This run uses the IHP SG13G2 PDK with a modified .lib file. The gates' delay, capacitance and power values were changed, so the results differ from those of the original IHP SG13G2. The other PDK files (.lef, .gds, wire RC) are unchanged.

==> src/rtl/fifo_pkg.sv <==
// fifo_pkg: shared FIFO state encoding and width helpers
package fifo_pkg;
  typedef enum logic [1:0] {EMPTY, PARTIAL, FULL} fifo_state_t;
  function automatic int cnt_w(input int depth);
    return $clog2(depth + 1);
  endfunction
  function automatic int ptr_w(input int depth);
    return depth > 1 ? $clog2(depth) : 1;
  endfunction
endpackage

==> src/rtl/fifo_mem.sv <==
// fifo_mem: DATA_W x DEPTH register array, sync write, async read
module fifo_mem
  import fifo_pkg::*;
#(
  parameter int DATA_W = 8,
  parameter int DEPTH = 10
) (
  input  logic                      clk,
  input  logic                      i_we,
  input  logic [ptr_w(DEPTH)-1:0]   i_waddr,
  input  logic [DATA_W-1:0]         i_wdata,
  input  logic [ptr_w(DEPTH)-1:0]   i_raddr,
  output logic [DATA_W-1:0]         o_rdata
);
  logic [DATA_W-1:0] r_mem [DEPTH];
  // storage is never reset; contents are don't-care until written
  always_ff @(posedge clk)
    if (i_we) r_mem[i_waddr] <= i_wdata;
  assign o_rdata = r_mem[i_raddr];
endmodule

==> src/rtl/sync_fifo_param.sv <==
// sync_fifo_param: parametrised single-clock FIFO with flags, errors and optional FWFT
module sync_fifo_param
  import fifo_pkg::*;
#(
  parameter int DATA_W = 8,
  parameter int DEPTH = 10,
  parameter int AF_LEVEL = DEPTH - 2,
  parameter int AE_LEVEL = 2,
  parameter int FWFT = 0
) (
  input  logic                     clk,
  input  logic                     rst,
  input  logic                     wr_en,
  input  logic [DATA_W-1:0]        din,
  input  logic                     rd_en,
  output logic [DATA_W-1:0]        dout,
  output logic                     dout_valid,
  output logic                     full,
  output logic                     empty,
  output logic                     almost_full,
  output logic                     almost_empty,
  output logic [cnt_w(DEPTH)-1:0]  count,
  output logic                     overflow,
  output logic                     underflow
);
  localparam int CNT_W = cnt_w(DEPTH);
  localparam int PTR_W = ptr_w(DEPTH);
  localparam logic [PTR_W-1:0] LAST = PTR_W'(DEPTH - 1);
  localparam logic [CNT_W-1:0] FULL_CNT = CNT_W'(DEPTH);
  localparam logic [CNT_W-1:0] AF_CNT = CNT_W'(AF_LEVEL);
  localparam logic [CNT_W-1:0] AE_CNT = CNT_W'(AE_LEVEL);

  fifo_state_t r_state, w_state_next;
  logic [PTR_W-1:0] r_wr_ptr, r_rd_ptr;
  logic [CNT_W-1:0] r_count, w_count_next;
  logic [DATA_W-1:0] r_dout, w_rdata;
  logic r_dout_valid, r_ovf, r_udf, w_wr_acc, w_rd_acc;

  // explicit wrap so non-power-of-two depths work
  function automatic logic [PTR_W-1:0] inc(input logic [PTR_W-1:0] p);
    return p == LAST ? '0 : p + PTR_W'(1);
  endfunction

  fifo_mem #(.DATA_W(DATA_W), .DEPTH(DEPTH)) u_mem (
    .clk     (clk),
    .i_we    (w_wr_acc),
    .i_waddr (r_wr_ptr),
    .i_wdata (din),
    .i_raddr (r_rd_ptr),
    .o_rdata (w_rdata)
  );

  // acceptance from start-of-cycle state; a pop frees room for a write when full
  always_comb begin
    w_rd_acc = rd_en & (r_state != EMPTY);
    w_wr_acc = wr_en & ((r_state != FULL) | w_rd_acc);
    w_count_next = r_count + CNT_W'(w_wr_acc) - CNT_W'(w_rd_acc);
  end

  // state register
  always_ff @(posedge clk or posedge rst)
    if (rst) r_state <= EMPTY;
    else r_state <= w_state_next;

  // next-state logic
  always_comb begin
    w_state_next = r_state;
    case (r_state)
      EMPTY:   w_state_next = w_wr_acc ? PARTIAL : EMPTY;
      PARTIAL: w_state_next = w_count_next == FULL_CNT ? FULL : w_count_next == '0 ? EMPTY : PARTIAL;
      FULL:    w_state_next = (w_rd_acc & ~w_wr_acc) ? PARTIAL : FULL;
      default: w_state_next = EMPTY;
    endcase
  end

  // pointers, occupancy, error pulses and registered read data
  always_ff @(posedge clk or posedge rst)
    if (rst) begin
      r_wr_ptr <= '0;
      r_rd_ptr <= '0;
      r_count <= '0;
      r_ovf <= 1'b0;
      r_udf <= 1'b0;
      r_dout <= '0;
      r_dout_valid <= 1'b0;
    end else begin
      r_wr_ptr <= w_wr_acc ? inc(r_wr_ptr) : r_wr_ptr;
      r_rd_ptr <= w_rd_acc ? inc(r_rd_ptr) : r_rd_ptr;
      r_count <= w_count_next;
      r_ovf <= wr_en & ~w_wr_acc;
      r_udf <= rd_en & ~w_rd_acc;
      r_dout <= (FWFT == 0 && w_rd_acc) ? w_rdata : r_dout;
      r_dout_valid <= (FWFT == 0) & w_rd_acc;
    end

  // outputs purely from registered state; FWFT exposes the head word directly
  always_comb begin
    full = r_state == FULL;
    empty = r_state == EMPTY;
    almost_full = r_count >= AF_CNT;
    almost_empty = r_count <= AE_CNT;
    count = r_count;
    overflow = r_ovf;
    underflow = r_udf;
    dout = FWFT != 0 ? (empty ? '0 : w_rdata) : r_dout;
    dout_valid = FWFT != 0 ? ~empty : r_dout_valid;
  end
endmodule

==> config.mk <==
export PLATFORM = ihp-sg13g2
export DESIGN_NAME = sync_fifo_param
export DESIGN_NICKNAME = d
export VERILOG_FILES = /design/src/rtl/fifo_pkg.sv /design/src/rtl/fifo_mem.sv /design/src/rtl/sync_fifo_param.sv
export SDC_FILE = /design/constraint.sdc
export NUM_CORES = 1
export LEC_CHECK = 0
export CAP_MARGIN = 40
export CORE_ASPECT_RATIO = 1.25
export CORE_MARGIN = 20
export CORE_UTILIZATION = 45
export DETAILED_ROUTE_END_ITERATION = 6
export DONT_BUFFER_PORTS = 1
export HOLD_SLACK_MARGIN = 0.08
export LIB_FILES = /design/modified/sg13g2_stdcell_typ_1p20V_25C.lib
export PLACE_DENSITY = 0.74
export SLEW_MARGIN = 30
export SYNTH_ARGS = -nofsm -noshare
export SYNTH_HDL_FRONTEND = slang
export SYNTH_SLANG_ARGS = --single-unit
==> constraint.sdc <==
create_clock -name clk -period 3 [get_ports clk]
set_input_delay 0.3 -clock clk [delete_from_list [all_inputs] [get_ports clk]]
set_output_delay 0.3 -clock clk [all_outputs]
set_load 0.1 [all_outputs]
==> ihp-sg13g2_excerpts/config.mk <==
# Excerpt of ihp-sg13g2/config.mk
# A value set with ?= is a default, which the design's own settings replace.
export DONT_USE_CELLS += \
sg13g2_lgcp_1 \
sg13g2_sighold \
sg13g2_slgcp_1 \
sg13g2_dfrbp_2
export MIN_ROUTING_LAYER    ?= Metal2
export MAX_ROUTING_LAYER    ?= Metal5
==> ihp-sg13g2_excerpts/tech.lef <==
# Excerpt of ihp-sg13g2/lef/sg13g2_tech.lef
LAYER Metal2
  TYPE ROUTING ;
  DIRECTION VERTICAL ;
  PITCH 0.48 ;
  WIDTH 0.20 ;
END Metal2
LAYER Metal3
  TYPE ROUTING ;
  DIRECTION HORIZONTAL ;
  PITCH 0.42 ;
  WIDTH 0.20 ;
END Metal3
LAYER Metal4
  TYPE ROUTING ;
  DIRECTION VERTICAL ;
  PITCH 0.48 ;
  WIDTH 0.20 ;
END Metal4
LAYER Metal5
  TYPE ROUTING ;
  DIRECTION HORIZONTAL ;
  PITCH 0.42 ;
  WIDTH 0.20 ;
END Metal5
# Excerpt of ihp-sg13g2/lef/sg13g2_stdcell.lef
SITE CoreSite
  CLASS CORE ;
  SIZE 0.48 BY 3.78 ;
END CoreSite
==> ihp-sg13g2_excerpts/setRC.tcl <==
# Excerpt of ihp-sg13g2/setRC.tcl
# Resistance in kohm and capacitance in pF, per um of wire. Final timing uses extracted values instead.
set_layer_rc -layer Metal2 -resistance 2.53519E-03 -capacitance 1.69121E-04
set_layer_rc -layer Metal3 -resistance 1.54329E-03 -capacitance 1.82832E-04
set_layer_rc -layer Metal4 -resistance 6.31424E-04 -capacitance 1.66454E-04
set_layer_rc -layer Metal5 -resistance 6.84051E-04 -capacitance 8.57431E-05
set_wire_rc -signal -resistance 2.07259E-03 -capacitance 1.73072E-04
set_wire_rc -clock -resistance 2.48603E-03 -capacitance 1.44812E-04
==> ihp-sg13g2_excerpts/modified/cells.lib <==
/* modified .lib (not the original values) */
/* An excerpt, not the whole library; the values are the modified ones that the flow read. It holds,
   for a selection of cell families, the type with the most total area after synthesis of run 1.
   Some cells of the worst setup path after synthesis of run 1 are included. Delay tables are given
   for some arcs of that path, cut to the rows and columns near its slews and loads. Where several
   tables fit an arc's edges, the slowest sets its delay; tables that set no delay on this path are
   left out. Further tables are examples, with their first few index points only. Everything else is
   left out. */
/* /design/modified/sg13g2_stdcell_typ_1p20V_25C.lib (modified) */
library (sg13g2_stdcell_typ_1p20V_25C) {
  delay_model : table_lookup;
  capacitive_load_unit (1,pf);
  leakage_power_unit : "1pW";
  time_unit : "1ns";
  voltage_unit : "1V";
  nom_voltage : 1.2;
  power_lut_template (POWER_7x7ds1) {
    variable_1 : input_transition_time;
    variable_2 : total_output_net_capacitance;
  }
  lu_table_template (TIMING_DELAY_7x7ds1) {
    variable_1 : input_net_transition;
    variable_2 : total_output_net_capacitance;
  }
  power_lut_template (passive_POWER_7x1ds1) {
    variable_1 : input_transition_time;
  }
  cell (sg13g2_a21oi_1) {
    area : 9.072;
    cell_leakage_power : 206.059;
    pin (Y) {
      direction : "output";
      function : "!((A1*A2)+B1)";
      timing () {
        related_pin : "B1";
        timing_sense : negative_unate;
        timing_type : combinational;
        when : "(A1 * !A2)";
        cell_rise (TIMING_DELAY_7x7ds1) {
          index_1 ("0.0186, 0.0966, 0.174");
          index_2 ("0.0648, 0.108");
          values ( \
            "0.279899, 0.44723", \
            "0.303982, 0.471582", \
            "0.327103, 0.494841" \
          );
        }
      }
    }
    pin (A1) {
      direction : "input";
      capacitance : 0.00283308;
      rise_capacitance : 0.00280676;
      fall_capacitance : 0.0028594;
    }
    pin (A2) {
      direction : "input";
      capacitance : 0.00286652;
      rise_capacitance : 0.00291007;
      fall_capacitance : 0.00282297;
    }
    pin (B1) {
      direction : "input";
      capacitance : 0.00270559;
      rise_capacitance : 0.00277187;
      fall_capacitance : 0.00263932;
    }
  }
  cell (sg13g2_and2_1) {
    area : 9.072;
    cell_leakage_power : 222.928;
    pin (X) {
      direction : "output";
      function : "(A*B)";
      timing () {
        related_pin : "A";
        timing_sense : positive_unate;
        timing_type : combinational;
        cell_rise (TIMING_DELAY_7x7ds1) {
          index_1 ("0.0186, 0.0966");
          index_2 ("0.001, 0.0234, 0.039");
          values ( \
            "0.0808829, 0.1648, 0.218118", \
            "0.120154, 0.205259, 0.258484" \
          );
        }
      }
    }
    pin (A) {
      direction : "input";
      capacitance : 0.00233916;
      rise_capacitance : 0.00234082;
      fall_capacitance : 0.00233748;
    }
    pin (B) {
      direction : "input";
      capacitance : 0.00233323;
      rise_capacitance : 0.00238234;
      fall_capacitance : 0.00228412;
    }
  }
  cell (sg13g2_buf_1) {
    area : 7.2576;
    cell_leakage_power : 236.078;
    pin (X) {
      direction : "output";
      function : "A";
      timing () {
        related_pin : "A";
        timing_sense : positive_unate;
        timing_type : combinational;
        cell_rise (TIMING_DELAY_7x7ds1) {
          index_1 ("0.0186, 0.0966");
          index_2 ("0.001, 0.0234, 0.039");
          values ( \
            "0.0367787, 0.0853331, 0.117579", \
            "0.061401, 0.110429, 0.142727" \
          );
        }
      }
    }
    pin (A) {
      direction : "input";
      capacitance : 0.00205968;
      rise_capacitance : 0.00208638;
      fall_capacitance : 0.00203299;
    }
  }
  cell (sg13g2_dfrbpq_1) {
    area : 48.9888;
    cell_leakage_power : 980.191;
    pin (Q) {
      direction : "output";
      function : "IQ";
      timing () {
        related_pin : "CLK";
        timing_sense : non_unate;
        timing_type : rising_edge;
        cell_fall (TIMING_DELAY_7x7ds1) {
          index_1 ("0.0186, 0.0966");
          index_2 ("0.108, 0.18, 0.3");
          values ( \
            "0.432134, 0.605444, 0.894103", \
            "0.473217, 0.647029, 0.935171" \
          );
        }
      }
    }
    pin (CLK) {
      direction : "input";
      capacitance : 0.00285277;
      rise_capacitance : 0.00305843;
      fall_capacitance : 0.00261283;
      internal_power () {
        rise_power (passive_POWER_7x1ds1) {
          index_1 ("0.0186, 0.0966, 0.174");
          values ( \
            "0.00729089, 0.00703593, 0.00705335" \
          );
        }
      }
    }
    pin (D) {
      direction : "input";
      capacitance : 0.00146221;
      rise_capacitance : 0.00145182;
      fall_capacitance : 0.00147261;
    }
    pin (RESET_B) {
      direction : "input";
      capacitance : 0.00523926;
      rise_capacitance : 0.00524949;
      fall_capacitance : 0.00523073;
    }
    ff (IQ,IQN) {
      clear : "RESET_B'";
      clocked_on : "CLK";
      next_state : "D";
    }
  }
  cell (sg13g2_inv_1) {
    area : 5.4432;
    cell_leakage_power : 118.446;
    pin (Y) {
      direction : "output";
      function : "!(A)";
      timing () {
        related_pin : "A";
        timing_sense : negative_unate;
        timing_type : combinational;
        cell_rise (TIMING_DELAY_7x7ds1) {
          index_1 ("0.174, 0.3294, 0.6408, 1.263");
          index_2 ("0.001, 0.0234");
          values ( \
            "0.0469863, 0.152978", \
            "0.0583775, 0.202433", \
            "0.0717445, 0.274255", \
            "0.0859716, 0.36688" \
          );
        }
      }
    }
    pin (A) {
      direction : "input";
      capacitance : 0.00295347;
      rise_capacitance : 0.00300678;
      fall_capacitance : 0.00290018;
    }
  }
  cell (sg13g2_mux2_1) {
    area : 18.144;
    cell_leakage_power : 322.704;
    pin (X) {
      direction : "output";
      function : "(!S*A0)+(S*A1)";
      timing () {
        related_pin : "A0";
        timing_sense : positive_unate;
        timing_type : combinational;
        cell_rise (TIMING_DELAY_7x7ds1) {
          index_1 ("0.0186, 0.0966");
          index_2 ("0.001, 0.0234");
          values ( \
            "0.0598771, 0.1134", \
            "0.0867929, 0.140568" \
          );
        }
      }
      internal_power () {
        related_pin : "S";
        rise_power (POWER_7x7ds1) {
          index_1 ("0.0186, 0.0966");
          index_2 ("0.001, 0.0234");
          values ( \
            "0.0061722, 0.00643101", \
            "0.00611009, 0.00635578" \
          );
        }
      }
    }
    pin (A0) {
      direction : "input";
      capacitance : 0.00236347;
      rise_capacitance : 0.00239956;
      fall_capacitance : 0.00232737;
    }
    pin (A1) {
      direction : "input";
      capacitance : 0.00245192;
      rise_capacitance : 0.00248787;
      fall_capacitance : 0.00241597;
    }
    pin (S) {
      direction : "input";
      capacitance : 0.00429276;
      rise_capacitance : 0.0043321;
      fall_capacitance : 0.00425343;
    }
  }
  cell (sg13g2_nand2_1) {
    area : 7.2576;
    cell_leakage_power : 86.1203;
    pin (Y) {
      direction : "output";
      function : "!(A*B)";
      timing () {
        related_pin : "A";
        timing_sense : negative_unate;
        timing_type : combinational;
        cell_fall (TIMING_DELAY_7x7ds1) {
          index_1 ("0.0966, 0.174, 0.3294");
          index_2 ("0.001, 0.0234");
          values ( \
            "0.0455208, 0.142415", \
            "0.0565645, 0.17303", \
            "0.0716672, 0.221153" \
          );
        }
      }
    }
    pin (A) {
      direction : "input";
      capacitance : 0.00331882;
      rise_capacitance : 0.00336679;
      fall_capacitance : 0.00327085;
    }
    pin (B) {
      direction : "input";
      capacitance : 0.00342484;
      rise_capacitance : 0.00356043;
      fall_capacitance : 0.00328923;
    }
  }
  cell (sg13g2_nor2_1) {
    area : 7.2576;
    cell_leakage_power : 87.8989;
    pin (Y) {
      direction : "output";
      function : "!(A+B)";
      timing () {
        related_pin : "A";
        timing_sense : negative_unate;
        timing_type : combinational;
        cell_rise (TIMING_DELAY_7x7ds1) {
          index_1 ("0.0186, 0.0966, 0.174");
          index_2 ("0.001, 0.0234, 0.039");
          values ( \
            "0.0310414, 0.127959, 0.194395", \
            "0.0485518, 0.15099, 0.21765", \
            "0.0580663, 0.171085, 0.238595" \
          );
        }
      }
    }
    pin (A) {
      direction : "input";
      capacitance : 0.00294946;
      rise_capacitance : 0.00292181;
      fall_capacitance : 0.0029771;
    }
    pin (B) {
      direction : "input";
      capacitance : 0.00283149;
      rise_capacitance : 0.00290299;
      fall_capacitance : 0.00275998;
    }
  }
  cell (sg13g2_o21ai_1) {
    area : 9.072;
    cell_leakage_power : 164.632;
    pin (Y) {
      direction : "output";
      function : "!((A1+A2)*B1)";
      timing () {
        related_pin : "A1";
        timing_sense : negative_unate;
        timing_type : combinational;
        cell_rise (TIMING_DELAY_7x7ds1) {
          index_1 ("0.0186, 0.0966");
          index_2 ("0.001, 0.0234");
          values ( \
            "0.0541416, 0.181138", \
            "0.0772321, 0.207386" \
          );
        }
      }
      internal_power () {
        related_pin : "B1";
        rise_power (POWER_7x7ds1) {
          index_1 ("0.0186, 0.0966, 0.174");
          index_2 ("0.001, 0.0234");
          values ( \
            "0.00177792, 0.00231708", \
            "0.00161691, 0.00206929", \
            "0.00177258, 0.00191743" \
          );
        }
      }
    }
    pin (A1) {
      direction : "input";
      capacitance : 0.00418072;
      rise_capacitance : 0.00429558;
      fall_capacitance : 0.00406586;
    }
    pin (A2) {
      direction : "input";
      capacitance : 0.00414234;
      rise_capacitance : 0.00437415;
      fall_capacitance : 0.00391054;
    }
    pin (B1) {
      direction : "input";
      capacitance : 0.00397994;
      rise_capacitance : 0.00409153;
      fall_capacitance : 0.00386835;
    }
  }
  cell (sg13g2_or2_1) {
    area : 9.072;
    cell_leakage_power : 135.576;
    pin (X) {
      direction : "output";
      function : "(A+B)";
      timing () {
        related_pin : "A";
        timing_sense : positive_unate;
        timing_type : combinational;
        cell_rise (TIMING_DELAY_7x7ds1) {
          index_1 ("0.0186, 0.0966, 0.174");
          index_2 ("0.001, 0.0234, 0.039");
          values ( \
            "0.0512937, 0.11133, 0.150854", \
            "0.0851127, 0.145625, 0.185198", \
            "0.106922, 0.168226, 0.207761" \
          );
        }
      }
    }
    pin (A) {
      direction : "input";
      capacitance : 0.00278969;
      rise_capacitance : 0.00277901;
      fall_capacitance : 0.00280035;
    }
    pin (B) {
      direction : "input";
      capacitance : 0.00259575;
      rise_capacitance : 0.00265432;
      fall_capacitance : 0.00253716;
    }
  }
  cell (sg13g2_tiehi) {
    area : 7.2576;
    cell_leakage_power : 101.035;
    pin (L_HI) {
      direction : "output";
      function : "1";
    }
  }
  cell (sg13g2_xnor2_1) {
    area : 14.5152;
    cell_leakage_power : 301.889;
    pin (Y) {
      direction : "output";
      function : "!(A^B)";
      timing () {
        related_pin : "A";
        timing_sense : non_unate;
        timing_type : combinational;
        cell_rise (TIMING_DELAY_7x7ds1) {
          index_1 ("0.0186, 0.0966");
          index_2 ("0.001, 0.0234, 0.039");
          values ( \
            "0.0467806, 0.160317, 0.237658", \
            "0.0704665, 0.187981, 0.265636" \
          );
        }
      }
    }
    pin (A) {
      direction : "input";
      capacitance : 0.00562179;
      rise_capacitance : 0.00565498;
      fall_capacitance : 0.0055886;
    }
    pin (B) {
      direction : "input";
      capacitance : 0.00508831;
      rise_capacitance : 0.00510961;
      fall_capacitance : 0.00506701;
    }
  }
}
The following results are with the modified .lib, not the original.
**Cells and area after synthesis of run 1, for the excerpt's cell types**

Cells by type:

| cell type | number | total area (um2) |
|---|---|---|
| dfrbpq_1 | 105 | 5143.8 |
| mux2_1 | 90 | 1633.0 |
| o21ai_1 | 27 | 244.9 |
| nand2_1 | 20 | 145.2 |
| buf_1 | 18 | 130.6 |
| xnor2_1 | 8 | 116.1 |
| nor2_1 | 14 | 101.6 |
| inv_1 | 12 | 65.3 |
| a21oi_1 | 6 | 54.4 |
| and2_1 | 2 | 18.1 |
| or2_1 | 2 | 18.1 |
| tiehi | 1 | 7.3 |
| types not in the excerpt (21) | 100 | 1573.0 |
| all cells | 405 | 9251.6 |

**Worst setup path after synthesis of run 1, arc by arc**

Ideal clock, no wire load.

- Kind: flip-flop to output port
- Clock arrival at the launching flip-flop: 0.0000 ns

Arcs:

| cell type | arc | edge in and out | slew at the input (ns) | output load (pF) | arc delay (ns) |
|---|---|---|---|---|---|
| dfrbpq_1 | CLK -> Q | rise -> fall | 0.0000 | 0.1081 | 0.4225 |
| inv_1 | A -> Y | fall -> rise | 0.3613 | 0.0167 | 0.1647 |
| nand2_1 | A -> Y | rise -> fall | 0.1336 | 0.0026 | 0.0586 |
| a21oi_1 | B1 -> Y | fall -> rise | 0.0418 | 0.1000 | 0.4235 |

- Arrival time: 1.0693 ns
- Required time: 2.7000 ns
- Path slack: 1.6307 ns

The following results are with the modified .lib, not the original.
==> impl_metrics.yaml, run 1 <==
outcome:
  status: "finished with violations"
  violations: "max-fanout violations"
clock_tree:
  cts_setup_buffers: 0
  numCtsBuffers: 17
  htreeDepth: 4
  cts_root_buf: "buf_8"
  clkLatencyLatePin_ns: 0.20
  cts.reportedPaths.clkPinSlew_ns: 0.02
  cts_resized: 0
  clkSinkCount: 105
  hold_buffers: 0
  cts_tree: "done"
  clockBufferDepth: 2
worst_setup_path:
  required_ns: 2.70
  critPathKind: "reg -> out"
  slowest_delay_ns: 0.45
  cp_slowest_cell: "dfrbpq_1"
  endpoint_kind: "output port"
  cp_max_fo: 4
  arrival_ns: 1.38
  cp-start-kind: "register"
  crit_chain: "inv_1 > nand2_1 > a21oi_1"
synth:
  synthDistinctLibCells: 33
  synthCells: 405
  syn_avg_cell_area_um2: 22.8
  yosys.area.top_type: "dfrbpq_1"
  synth_ff_type: "dfrbpq_1"
  synth_mux_area_frac: 0.245
  ys_warn_count: 1
  ys_seq_area_frac: 0.556
  synthXorXnorAreaFrac: 0.0141
  synth_comb_area_leader: "multiplexers"
  synthesis.area_mm2: 0.00925
  ys_top_cells_by_area: "dfrbpq_1 56%, mux2_1 18%, mux4_1 6.6%"
  synth_compound_area_frac: 0.0390
  ys_ff_latch: 105
  synth-simple-area-share: 0.0922
  synth_top_area_frac: 0.556
cells_and_area:
  fillCellCount: 1038
  finish.utilization: 0.524
  syn2layout_area_growth_pct: 12.1
  drive_gt1_frac: 0.0485
  antenna-diode-count: 0
  fin_nets: 502
floorplanning:
  core_mm2: 0.0198
  ios: 31
  initial_utilization: 0.468
  tap_cells: 0
  num_rows: 41
  die_h_um: 200
  die_width_um: 168
  die_area_mm2: 0.0337
timing:
  rsz0062_at_grt: "no"
  final-setup-viol-count: 0
  worst_slew_pin_slew_ns: 0.696
  fin_crit_sh: 0.561
  fin_hold_ws_ns: 0.206
  tns_ns: 0
  fin_skew_ns: 0.00273
  maxSlewHeadroom: 0.723
  final_hold_viol_count: 0
  drv_fanout: 1
  slew_viol_final: 0
  max_freq_mhz: 594
  fin_crit_ns: 1.68
detailed_routing:
  wire_per_inst_um: 27.9
  vias: 3037
  ant_nets: 0
  drcViolationCount: 0
  via_per_inst: 6.14
  wl_metal3_um: 6010
  drt_wl_total_um: 13800
  wl_metal2_um: 7700
  drtIter0Drc: 124
  first_pass_iters: 4
  metal4_length_um: 104
place:
  port_buffers: 0
  gp_congestion: 0.483
  dpl.hpwl_um: 10100
flow_run:
  cap_violations: 0
pwr:
  clockPowerShare: 0.208
  power.switching_uw: 1630
  p_comb_frac: 0.291
  power_density_mw_per_mm2: 460
  internal-power_uw: 3140
  p_leak_uw: 1.15
  vdd_drop_max_mv: 3.23
  swShare: 0.342
  p_seq_frac: 0.501
global_routing:
  gr-total-overflow: 0
  antenna_found_initial: 0
  grt_max_degree: 17
  grt_pass1_vias: 3207
  track_usage: 0.0580
  grt_pass1_wl_um: 21800
worst_hold_path:
  hold_class: "in -> reg"
## sequential cells by signal, summed over array words and instances (netlist names)
signal       count
u_mem.r_mem     80
dout             8
count            4
r_rd_ptr         4
r_wr_ptr         4
r_state          2
dout_valid       1
overflow         1
underflow        1
## cell usage after synthesis (2+ instances only)
master,instances
and2_1,2
a22oi_1,2
nand2_1,20
buf_8,5
nand2b_1,16
mux4_1,16
or2_1,2
mux2_1,90
inv_1,12
xnor2_1,8
a21o_1,2
nor2b_1,7
buf_2,10
nor2_1,14
a21oi_1,6
buf_1,18
nand2_2,2
o21ai_1,27
nor3_1,10
dfrbpq_1,105
nand3_1,16
nand3b_1,2
buf_4,3
## per-layer routing
| layer | GRT usage | up-vias | part of all wire |
|---|---|---|---|
| Metal1 | - | 1612 | - |
| Metal4 | 0.000412 | 0 | 0.0075 |
| Metal2 | 0.152 | 1402 | 0.56 |
| Metal5 | 0 | - | 0 |
| Metal3 | 0.0876 | 23 | 0.43 |
## cell families after synthesis
kind of cell	after synthesis
AOI/OAI and AO/OA	38
and+or+nand+nor	96
xor gates and xnor gates	9
DFF	105
buffers and inverters	49
other	1
muxes	107
## path summary, 6_finish.rpt
kind	cells after the start	from	end	slack (ns)
worst max-delay path	3	count[2]	almost_empty	1.32
worst min-delay path	1	rd_en	underflow	0.21
worst max register to register	6	r_state[0]	u_mem.r_mem[9][7]	1.48
worst min register to register	1	r_rd_ptr[2]	r_rd_ptr[2]	0.30
max in group asynchronous	3	rst	dout[7]	2.24
min in group asynchronous	1	rst	count[3]	0.38
## cell type report
| class | count | area (um2) | share of cell area |
|---|---|---|---|
| sequential | 105 | 5140 | 0.496 |
| multi-input combinational | 250 | 3610 | 0.348 |
| clock buffer | 17 | 749 | 0.0722 |
| tie | 80 | 581 | 0.0560 |
| timing repair buffer | 24 | 191 | 0.0184 |
| inverter | 12 | 65.3 | 0.00630 |
| clock inverter | 7 | 38.1 | 0.00367 |
## power groups by stage
stage	clock network (uW)	registers, uW	logic (uW)
2_1_floorplan	0	2300	1210
3_3_place_gp	0	2380	1340
3_5_place_dp	0	2400	1380
4_1_cts	1010	2400	1400
5_1_grt	1050	2450	1530
6_report	992	2390	1390
## cell usage in the layout, fill, tap and decap left out
cell type    n
nand3b_1     2
xnor2_1      8
a22oi_1      2
buf_16      16
buf_1       23
nor4_2       1
mux4_1      16
nand2_2      2
buf_8        2
and2_1       2
nand2b_2     1
inv_1       19
a21o_1       2
nor4_1       1
and4_1       1
mux2_1      90
or2_1        2
a221oi_1     1
nor3_1      10
o21ai_1     27
nand3_1     16
nor2b_1      7
a21oi_1      6
xor2_1       1
tiehi       80
dfrbpq_1   105
nor2_1      14
nand2b_1    16
nand2_1     20
nor3_2       1
mux2_2       1
## critical path: cells and delay by family, from the launching register on
family | cells | cell delay [ns]
DFF | 1 | 0.45
AOI/OAI and AO/OA | 1 | 0.44
and+or+nand+nor | 1 | 0.08
buffers and inverters | 1 | 0.21
## stage by stage
step | cells | instance area (um2) | worst slack, ns | power [uW]
floorplan | 484 | 9820 | 1.63 | 3500
global placement | 470 | 9560 | 1.54 | 3720
CTS | 495 | 10400 | 1.31 | 4810
detailed placement | 471 | 9590 | 1.48 | 3790
global route | 495 | 10400 | 1.26 | 5030
finish | 495 | 10400 | 1.32 | 4770
Note: power is estimated with default switching activity, not from simulation.
==> inputs of run 2 (changes only) <==
Settings changed: PLACE_DENSITY 0.74 to 0.77.
Clock period 3 ns to 1.3 ns, I/O delays scaled along.
The following results are with the modified .lib, not the original.
==> run 2 against run 1 <==
Net effect: the run still ends with max-fanout violations unresolved; die area unchanged; clock power increased by 130%; hold slack got worse by 0.11 ns; non-clock buffer count increased by 34; register-to-register slack got worse by 1.4 ns; final area increased by 4.1%; total power increased by 130%.
==> impl_metrics.yaml, run 2 (synthesized netlist as in run 1, its figures left out) <==
outcome:
  status: "finished with violations"
  violations: "max-fanout violations"
worst_setup_path:
  endpoint_kind: "register"
  required_ns: 1.38
  cp-start-kind: "register"
  critPathKind: "reg -> reg"
  arrival_ns: 1.26
  cp_max_fo: 8
clock_tree:
  clockBufferDepth: 2
  clkSinkCount: 105
  cts_tree: "done"
  cts.reportedPaths.clkPinSlew_ns: 0.02
  numCtsBuffers: 17
  htreeDepth: 4
  clkLatencyLatePin_ns: 0.20
  cts_root_buf: "buf_8"
cells_and_area:
  fin_nets: 536
  drive_gt1_frac: 0.0662
  layout_commonest_cell: "dfrbpq_1"
  mostFrequentLayoutCells: "105 x dfrbpq_1, 90 x mux2_1, 80 x tiehi, 40 x buf_1, 27 x o21ai_1"
  syn2layout_area_growth_pct: 16.8
  top_register: "u_mem.r_mem"
  antenna-diode-count: 0
  largest_reg_flops: 80
  finish.utilization: 0.546
timing:
  tns_ns: 0
  fin_crit_sh: 0.909
  slew_viol_final: 0
  final_hold_viol_count: 0
  final-setup-viol-count: 0
  maxSlewHeadroom: 0.817
  max_freq_mhz: 846
  worst_slew_pin_slew_ns: 0.458
  rsz0062_at_grt: "no"
  fin_skew_ns: 0.00473
  drv_fanout: 1
  fin_crit_ns: 1.18
global_routing:
  grt_pass1_wl_um: 22800
  gr-total-overflow: 0
  track_usage: 0.0612
  grt_max_degree: 17
  antenna_found_initial: 0
  grt_pass1_vias: 3278
detailed_routing:
  wire_per_inst_um: 27.9
  drtIter0Drc: 255
  ant_nets: 0
  first_pass_iters: 4
  via_per_inst: 6.18
  drcViolationCount: 0
  drt_wl_total_um: 14800
  vias: 3268
place:
  gp_congestion: 0.475
  port_buffers: 0
  dpl.hpwl_um: 10500
floorplanning:
  core_mm2: 0.0198
  die_h_um: 200
  die_width_um: 168
  die_area_mm2: 0.0337
  tap_cells: 0
  num_rows: 41
  initial_utilization: 0.468
  ios: 31
pwr:
  p_leak_uw: 1.12
  vdd_drop_max_mv: 9.21
  power_density_mw_per_mm2: 1040
worst_hold_path:
  hold_class: "in -> reg"
flow_run:
  cap_violations: 0
run 2: cell types whose count changed in the layout (fill, tap and decap cells not counted), moves of 3 or more:
cell | before | now
buf_8 | 2 | 6
buf_4 | 0 | 3
buf_1 | 23 | 40
dlygate4sd3_1 | 0 | 9
run 2: layout make-up:
type	instances	area [um2]
Sequential cell	105	5140
Tie cell	80	581
Clock buffer	17	749
Fill cell	996	8980
Inverter	12	67.1
Multi-Input combinational cell	250	3620
Timing Repair Buffer	58	608
Clock inverter	7	38.1
run 2: final timing paths:
kind | to | depth (start not counted) | startpoint | slack, ns
worst max-delay path | u_mem.r_mem[8][6] | 6 | r_state[0] | 0.12
worst min-delay path | count[1] | 3 | wr_en | 0.1
worst max register to register | u_mem.r_mem[8][6] | 6 | r_state[0] | 0.12
worst min register to register | dout[4] | 2 | dout[4] | 0.29
max in group asynchronous | r_rd_ptr[2] | 2 | rst | 0.90
min in group asynchronous | count[3] | 1 | rst | 0.19
run 2: per-stage QoR:
step / std cells / setup slack (ns) / cell area [um2] / total power, uW / hold WS (ns)
global route: 529 / 0.0195 / 10800 / 11800 / 0.101
finish: 529 / 0.118 / 10800 / 11200 / 0.0958
floorplan: 484 / 0.0130 / 9830 / 8080 / 0.237
detailed placement: 484 / 0.0545 / 9730 / 8850 / 0.247
CTS: 517 / 0.0409 / 10700 / 11200 / 0.0895
global placement: 484 / 0.101 / 9730 / 8700 / 0.247
run 2: report_power, final:
part / internal [uW] / switching, uW
combinational: 1650 / 2280
sequential: 4330 / 671
clock: 1380 / 899
run 2: routing by layer:
layer | up-vias | share of wire | wire length [um] | track usage
Metal5 | - | 0 | 0 | 0
Metal2 | 1528 | 0.57 | 8360 | 0.167
Metal3 | 49 | 0.42 | 6200 | 0.0879
Metal1 | 1691 | - | - | -
Metal4 | 0 | 0.013 | 197 | 0.000137
run 2: worst max-delay path, stage by stage (launching register included):
cell and delay (ns):
dfrbpq_1 0.19, nand2b_2 0.09, inv_2 0.03, nand2b_1 0.04, and2_2 0.16, nand3_1 0.37
mux2_1 0.17
run 2: repair_timing:
item                                   4_1_cts  5_1_grt
setup buffers                                0        4
endpoints found under the hold margin       83        0
resized for setup                            0        2
setup endpoints to repair                    0       35
hold buffers                                 9        0
